File: config.mk
export PLATFORM = asap7
export DESIGN_NAME = button_input
export DESIGN_NICKNAME = d
export VERILOG_FILES = /design/src/rtl/button_pkg.sv /design/src/rtl/button_channel.sv /design/src/rtl/button_input.sv
export SDC_FILE = /design/constraint.sdc
export NUM_CORES = 1
export LEC_CHECK = 0
export BUFFER_PORTS_ARGS = -buffer_cell BUFx3_ASAP7_75t_R
export CORE_MARGIN = 1.5
export CORE_UTILIZATION = 45
export CORNER = BC
export CTS_CLUSTER_DIAMETER = 10
export CTS_CLUSTER_SIZE = 14
export DETAILED_ROUTE_END_ITERATION = 8
export PLACE_DENSITY = 0.72
export SYNTH_ARGS = -nofsm -noshare
export SYNTH_HDL_FRONTEND = slang
export SYNTH_SLANG_ARGS = --single-unit
File: constraint.sdc
# times in ps, capacitances in fF
create_clock -name clk -period 260 [get_ports clk]
set_clock_uncertainty 15 [all_clocks]
set_input_delay 13 -clock clk [delete_from_list [all_inputs] [get_ports clk]]
set_output_delay 13 -clock clk [all_outputs]
set_load 3 [all_outputs]
File: src/rtl/button_pkg.sv
// Shared types and default parameters for the push-button input block.
// Contents:
//   btn_state_t       - per-button debounce FSM state
//   DEF_*             - default values for the button_input parameters
package button_pkg;

    typedef enum logic [1:0] {
        RELEASED  = 2'd0,
        PRESSING  = 2'd1,
        PRESSED   = 2'd2,
        RELEASING = 2'd3
    } btn_state_t;

    localparam int DEF_N_BTN        = 3;
    localparam int DEF_PRESCALE_W   = 16;
    localparam int DEF_STABLE_TICKS = 16;
    localparam int DEF_HOLD_TICKS   = 1500;
    localparam int DEF_ACTIVE_LOW   = 0;

endpackage

File: src/rtl/button_channel.sv
// One push-button channel: two-flop synchroniser, debounce FSM with
// debounce and hold counters, and registered level/event outputs.
// Ports:
//   clk, rst_n - system clock, asynchronous active-low reset
//   tick       - one-cycle prescaler tick shared by all channels
//   pin_raw    - asynchronous raw pin
//   level      - debounced level, 1 = pressed
//   press      - one-cycle pulse when level rises
//   rel        - one-cycle pulse when level falls
//   hold       - one-cycle pulse after a long continuous press
module button_channel
    import button_pkg::*;
#(
    parameter int STABLE_TICKS = DEF_STABLE_TICKS,
    parameter int HOLD_TICKS   = DEF_HOLD_TICKS,
    parameter int ACTIVE_LOW   = DEF_ACTIVE_LOW
) (
    input  logic clk,
    input  logic rst_n,
    input  logic tick,
    input  logic pin_raw,
    output logic level,
    output logic press,
    output logic rel,
    output logic hold
);

    localparam int DEB_W  = (STABLE_TICKS > 1) ? $clog2(STABLE_TICKS) : 1;
    localparam int HOLD_W = $clog2(HOLD_TICKS + 1);

    localparam logic              PIN_IDLE  = (ACTIVE_LOW != 0);
    localparam logic [DEB_W-1:0]  DEB_LAST  = DEB_W'(STABLE_TICKS - 1);
    localparam logic [HOLD_W-1:0] HOLD_MAX  = HOLD_W'(HOLD_TICKS);
    localparam logic [HOLD_W-1:0] HOLD_LAST = HOLD_W'(HOLD_TICKS - 1);

    logic              sync1_reg;
    logic              sync2_reg;
    logic              sync;
    btn_state_t        state_reg;
    logic [DEB_W-1:0]  deb_cnt_reg;
    logic [HOLD_W-1:0] hold_cnt_reg;
    logic              level_reg;
    logic              press_reg;
    logic              rel_reg;
    logic              hold_reg;

    // Synchroniser flops idle at the inactive pin value so that a pin held
    // through reset looks like a fresh edge once reset is released.
    always_ff @(posedge clk or negedge rst_n) begin
        if (!rst_n) begin
            sync1_reg <= PIN_IDLE;
            sync2_reg <= PIN_IDLE;
        end else begin
            sync1_reg <= pin_raw;
            sync2_reg <= sync1_reg;
        end
    end

    assign sync = sync2_reg ^ PIN_IDLE;

    // A sync change always wins over a coincident tick: the state reverts
    // and that tick does not count.
    always_ff @(posedge clk or negedge rst_n) begin
        if (!rst_n) begin
            state_reg    <= RELEASED;
            deb_cnt_reg  <= '0;
            hold_cnt_reg <= '0;
            level_reg    <= 1'b0;
            press_reg    <= 1'b0;
            rel_reg      <= 1'b0;
            hold_reg     <= 1'b0;
        end else begin
            press_reg <= 1'b0;
            rel_reg   <= 1'b0;
            hold_reg  <= 1'b0;
            case (state_reg)
                RELEASED: begin
                    if (sync) begin
                        state_reg   <= PRESSING;
                        deb_cnt_reg <= '0;
                    end
                end
                PRESSING: begin
                    if (!sync) begin
                        state_reg <= RELEASED;
                    end else if (tick) begin
                        if (deb_cnt_reg == DEB_LAST) begin
                            state_reg    <= PRESSED;
                            level_reg    <= 1'b1;
                            press_reg    <= 1'b1;
                            hold_cnt_reg <= '0;
                        end else begin
                            deb_cnt_reg <= deb_cnt_reg + DEB_W'(1);
                        end
                    end
                end
                PRESSED: begin
                    if (!sync) begin
                        state_reg   <= RELEASING;
                        deb_cnt_reg <= '0;
                    end else if (tick && (hold_cnt_reg != HOLD_MAX)) begin
                        // Saturating count: once it reaches HOLD_MAX the
                        // hold pulse cannot fire again during this press.
                        hold_cnt_reg <= hold_cnt_reg + HOLD_W'(1);
                        if (hold_cnt_reg == HOLD_LAST) begin
                            hold_reg <= 1'b1;
                        end
                    end
                end
                RELEASING: begin
                    // hold_cnt_reg is kept here so a release bounce cannot
                    // re-arm the hold event.
                    if (sync) begin
                        state_reg <= PRESSED;
                    end else if (tick) begin
                        if (deb_cnt_reg == DEB_LAST) begin
                            state_reg <= RELEASED;
                            level_reg <= 1'b0;
                            rel_reg   <= 1'b1;
                        end else begin
                            deb_cnt_reg <= deb_cnt_reg + DEB_W'(1);
                        end
                    end
                end
                default: begin
                    state_reg <= RELEASED;
                end
            endcase
        end
    end

    assign level = level_reg;
    assign press = press_reg;
    assign rel   = rel_reg;
    assign hold  = hold_reg;

endmodule

File: src/rtl/button_input.sv
// Push-button input block: N_BTN raw pins are synchronised, debounced
// against a shared free-running prescaler tick, and turned into clean
// levels plus press/release/hold event pulses.
// Ports:
//   clk, rst_n  - system clock, asynchronous active-low reset
//   btn_raw     - [1:N_BTN] asynchronous raw pins
//   btn_level   - [1:N_BTN] debounced level, 1 = pressed
//   btn_press   - [1:N_BTN] one-cycle pulse on level rise
//   btn_release - [1:N_BTN] one-cycle pulse on level fall
//   btn_hold    - [1:N_BTN] one-cycle pulse after HOLD_TICKS of press
module button_input
    import button_pkg::*;
#(
    parameter int N_BTN        = DEF_N_BTN,
    parameter int PRESCALE_W   = DEF_PRESCALE_W,
    parameter int STABLE_TICKS = DEF_STABLE_TICKS,
    parameter int HOLD_TICKS   = DEF_HOLD_TICKS,
    parameter int ACTIVE_LOW   = DEF_ACTIVE_LOW
) (
    input  logic             clk,
    input  logic             rst_n,
    input  logic [1:N_BTN]   btn_raw,
    output logic [1:N_BTN]   btn_level,
    output logic [1:N_BTN]   btn_press,
    output logic [1:N_BTN]   btn_release,
    output logic [1:N_BTN]   btn_hold
);

    logic [PRESCALE_W-1:0] prescale_reg;
    logic                  tick;

    // Free-running prescaler; the all-ones cycle is the tick and the
    // counter wraps to zero on the following edge.
    always_ff @(posedge clk or negedge rst_n) begin
        if (!rst_n) begin
            prescale_reg <= '0;
        end else begin
            prescale_reg <= prescale_reg + PRESCALE_W'(1);
        end
    end

    assign tick = &prescale_reg;

    genvar gi;
    generate
        for (gi = 1; gi <= N_BTN; gi++) begin : g_chan
            button_channel #(
                .STABLE_TICKS (STABLE_TICKS),
                .HOLD_TICKS   (HOLD_TICKS),
                .ACTIVE_LOW   (ACTIVE_LOW)
            ) u_chan (
                .clk     (clk),
                .rst_n   (rst_n),
                .tick    (tick),
                .pin_raw (btn_raw[gi]),
                .level   (btn_level[gi]),
                .press   (btn_press[gi]),
                .rel     (btn_release[gi]),
                .hold    (btn_hold[gi])
            );
        end
    endgenerate

endmodule

==> metrics.cfg <==
[run_status]
status=complete, no violations

[pwr]
combPwrFrac_pct=8.1
p_leak_nw=39.5
powerDensity_nw_per_um2=8740
p_sw_share_pct=29.3
p_int_uw=483
report.power.total_uw=682
p_clk_share_pct=47.2
power_switching_uw=200
seqPwrFrac_pct=44.7
ir_worst_vdd_uv=3360

[floorplan]
io_pins=17
die-height_um=15.1
core_um2=144
dieWidth_um=15.1
initial_core_util_pct=46.1
dieArea_um2=229
core.rowCount=44

[synth]
syn_avg_cell_area_um2=0.145
syn_inst=458
synthFlopType=DFFASRHQNx1
ys_warn_count=1
ys_ff_latch=85
async_reset_ff_share_pct=100
ys_seq_area_share_pct=48.7
netlist_area_um2=66.2
synth_cell_types=34

[critical_path]
slowest_delay_ps=45
crit_arrival_ps=268
crit_type=reg2reg
critPathLaunch=prescale_reg[13]$_DFF_PN0_
timing.rr.start=prescale_reg[13]$_DFF_PN0_
cpMostUsedCell=AO21x1
crit_slowest_cell=DFFASRHQNx1
path_cells=OR5x1 > OR3x2 > OR2x6 > NOR2x1 > BUFx3 > AO21x1 > AO21x1
worstPathMaxFanout=12
worstPathRequired_ps=279
crit_path_end_kind=flop
cp-start-kind=flop

[global_route]
grt_max_degree=46
grt_pass1_wl_mm=1.84
track_usage_pct=6.01
first_global_vias=4234
overflow=0

[place]
dp_cells=653
portBuffers=16
dp_hpwl_um=778
postPlaceCellArea_um2=74.8
pre_cts_ws_ps=15.3
place_congestion=0.500

[timing]
tightest_slew_ps=159
fin_crit_ps=249
post-route-period-util_pct=95.9
max_freq_mhz=4010
tns_ps=0
worst_slack_ps=10.6
timing.hold.ws_ps=5.21
setup_viol=0
finalMaxSlewViolations=0
rsz0062_at_grt=false
slew_headroom_pct=50.3
final-hold-violation-count=0

[clock_network]
cts_resized=0
clk_pin_slew_worst_paths_ps=18
cts_root_buf=BUFx4
cts_max_level=3
numCtsBuffers=9
tritoncts=built
clock_sinks=85
clk_latency_ps=48
cts_buffer_depth=2

[drt]
vias=4457
ant_nets=0
avgViaCountPerCell=6.48
wirelength_mm=1.06
drt_pass1_iterations=2
drt_iter0_drc=135
post_drt_wl_per_cell_um=1.53
drc=0

[final_layout]
finalNetCount=601
stdcell_area_um2=78.1
largest_reg_flops=33
area_delta_synth_final_pct=17.9
drive_above_1_share_pct=28.0
antenna_cells=0
utilization_pct=54.3
layout.cells.non_filler=688

[min_path]
hp-class=in2reg
worstHoldStart=btn_raw[2]

[flow_run]
cap_violations=0

worst max-delay path: cells and delay by family (launching register included):
kind | cells | cell delay (ps)
AOI/OAI and AO/OA | 2 | 27
and+or+nand+nor | 4 | 123
DFF | 1 | 45
buffers and inverters | 1 | 23
power groups by stage:
stage	clock, mW	combinational (mW)	sequential (mW)
2_1_floorplan	0	0.0332	0.312
3_3_place_gp	0	0.0479	0.314
3_5_place_dp	0	0.0485	0.314
4_1_cts	0.328	0.0548	0.305
5_1_grt	0.343	0.0591	0.305
6_report	0.322	0.0553	0.305
placed cells by master, fill, tap and decap left out, types with 2 or more instances in the layout:
cell type / instances
NAND2x2: 2
OR2x2: 17
BUFx12: 2
AND5x1: 5
AND2x2: 14
OR4x2: 2
AOI22x1: 3
NOR3x1: 2
AND3x1: 13
OR4x1: 22
BUFx2: 23
AOI21x1: 10
OR3x2: 2
OR3x1: 27
DFFASRHQNx1: 85
AO21x1: 40
AND4x1: 4
XOR2x2: 14
INVx1: 63
XNOR2x2: 2
TIEHIx1: 85
BUFx3: 52
OA21x2: 23
OAI21x1: 27
NAND2x1: 13
OR5x1: 9
AO32x1: 4
OA211x2: 3
BUFx4: 9
NOR2x1: 16
logic make-up (layout without fill, tap and decap cells):
| family | count (synthesis) | in the layout | share of synthesized area, % |
|---|---|---|---|
| AOI/OAI and AO/OA | 113 | 113 | 18.0 |
| and+or+nand+nor | 150 | 150 | 21.8 |
| xor gates and xnor gates | 16 | 16 | 3.88 |
| other | 1 | 85 | 0.0661 |
| buffers and inverters | 93 | 151 | 7.64 |
| DFF | 85 | 85 | 48.7 |
metal layers:
| metal | share of wire (%) | wire [um] | GRT usage [%] | vias up |
|---|---|---|---|---|
| M1 | - | - | - | 1747 |
| M4 | 6.3 | 66 | 1.33 | 26 |
| M3 | 53 | 558 | 12.3 | 189 |
| M2 | 38 | 401 | 13.3 | 2495 |
| M6 | 0 | 0 | 0 | 0 |
| M7 | 0 | 0 | 0 | - |
| M5 | 2.7 | 28 | 2.27 | 0 |
synthesized netlist by cell type (14+ instances only):
master	count	share of area, %
AND2x2	14	1.9
AO21x1	40	5.3
BUFx2	26	2.9
DFFASRHQNx1	85	49
INVx1	63	4.2
NOR2x1	16	2.1
OA21x2	23	3.5
OAI21x1	27	4.8
OR2x2	17	2.2
OR3x1	27	3.6
OR4x1	22	3.4
XOR2x2	14	3.4
what timing repair did:
action / in CTS / in global routing
hold buffers: 19 / 1
setup buffers: 0 / 0
endpoints found under the hold margin: 48 / 2
worst paths after layout:
kind | cells past startpoint | to | slack, ps
max | 7 | g_chan[3].u_chan.hold_cnt_reg[4]$_DFFE_PN0P_ | 11
min | 6 | g_chan[2].u_chan.sync1_reg$_DFF_PN0_ | 5
max reg2reg | 7 | g_chan[3].u_chan.hold_cnt_reg[4]$_DFFE_PN0P_ | 11
min reg2reg | 1 | g_chan[1].u_chan.sync$_DFF_PN0_ | 15
max in group asynchronous | 6 | g_chan[2].u_chan.hold_cnt_reg[0]$_DFFE_PN0P_ | 158
min in group asynchronous | 6 | g_chan[1].u_chan.level$_DFFE_PN0P_ | 12
cell type report:
class	instances	area, um^2
multi-input combinational	279	28.9
fill	773	65.6
clock buffer	15	1.78
tap	88	2.57
sequential	85	32.2
inverter	63	2.76
timing repair buffer	73	6.15
tie	85	3.72
No activity file was read; power rests on OpenSTA's default activity.
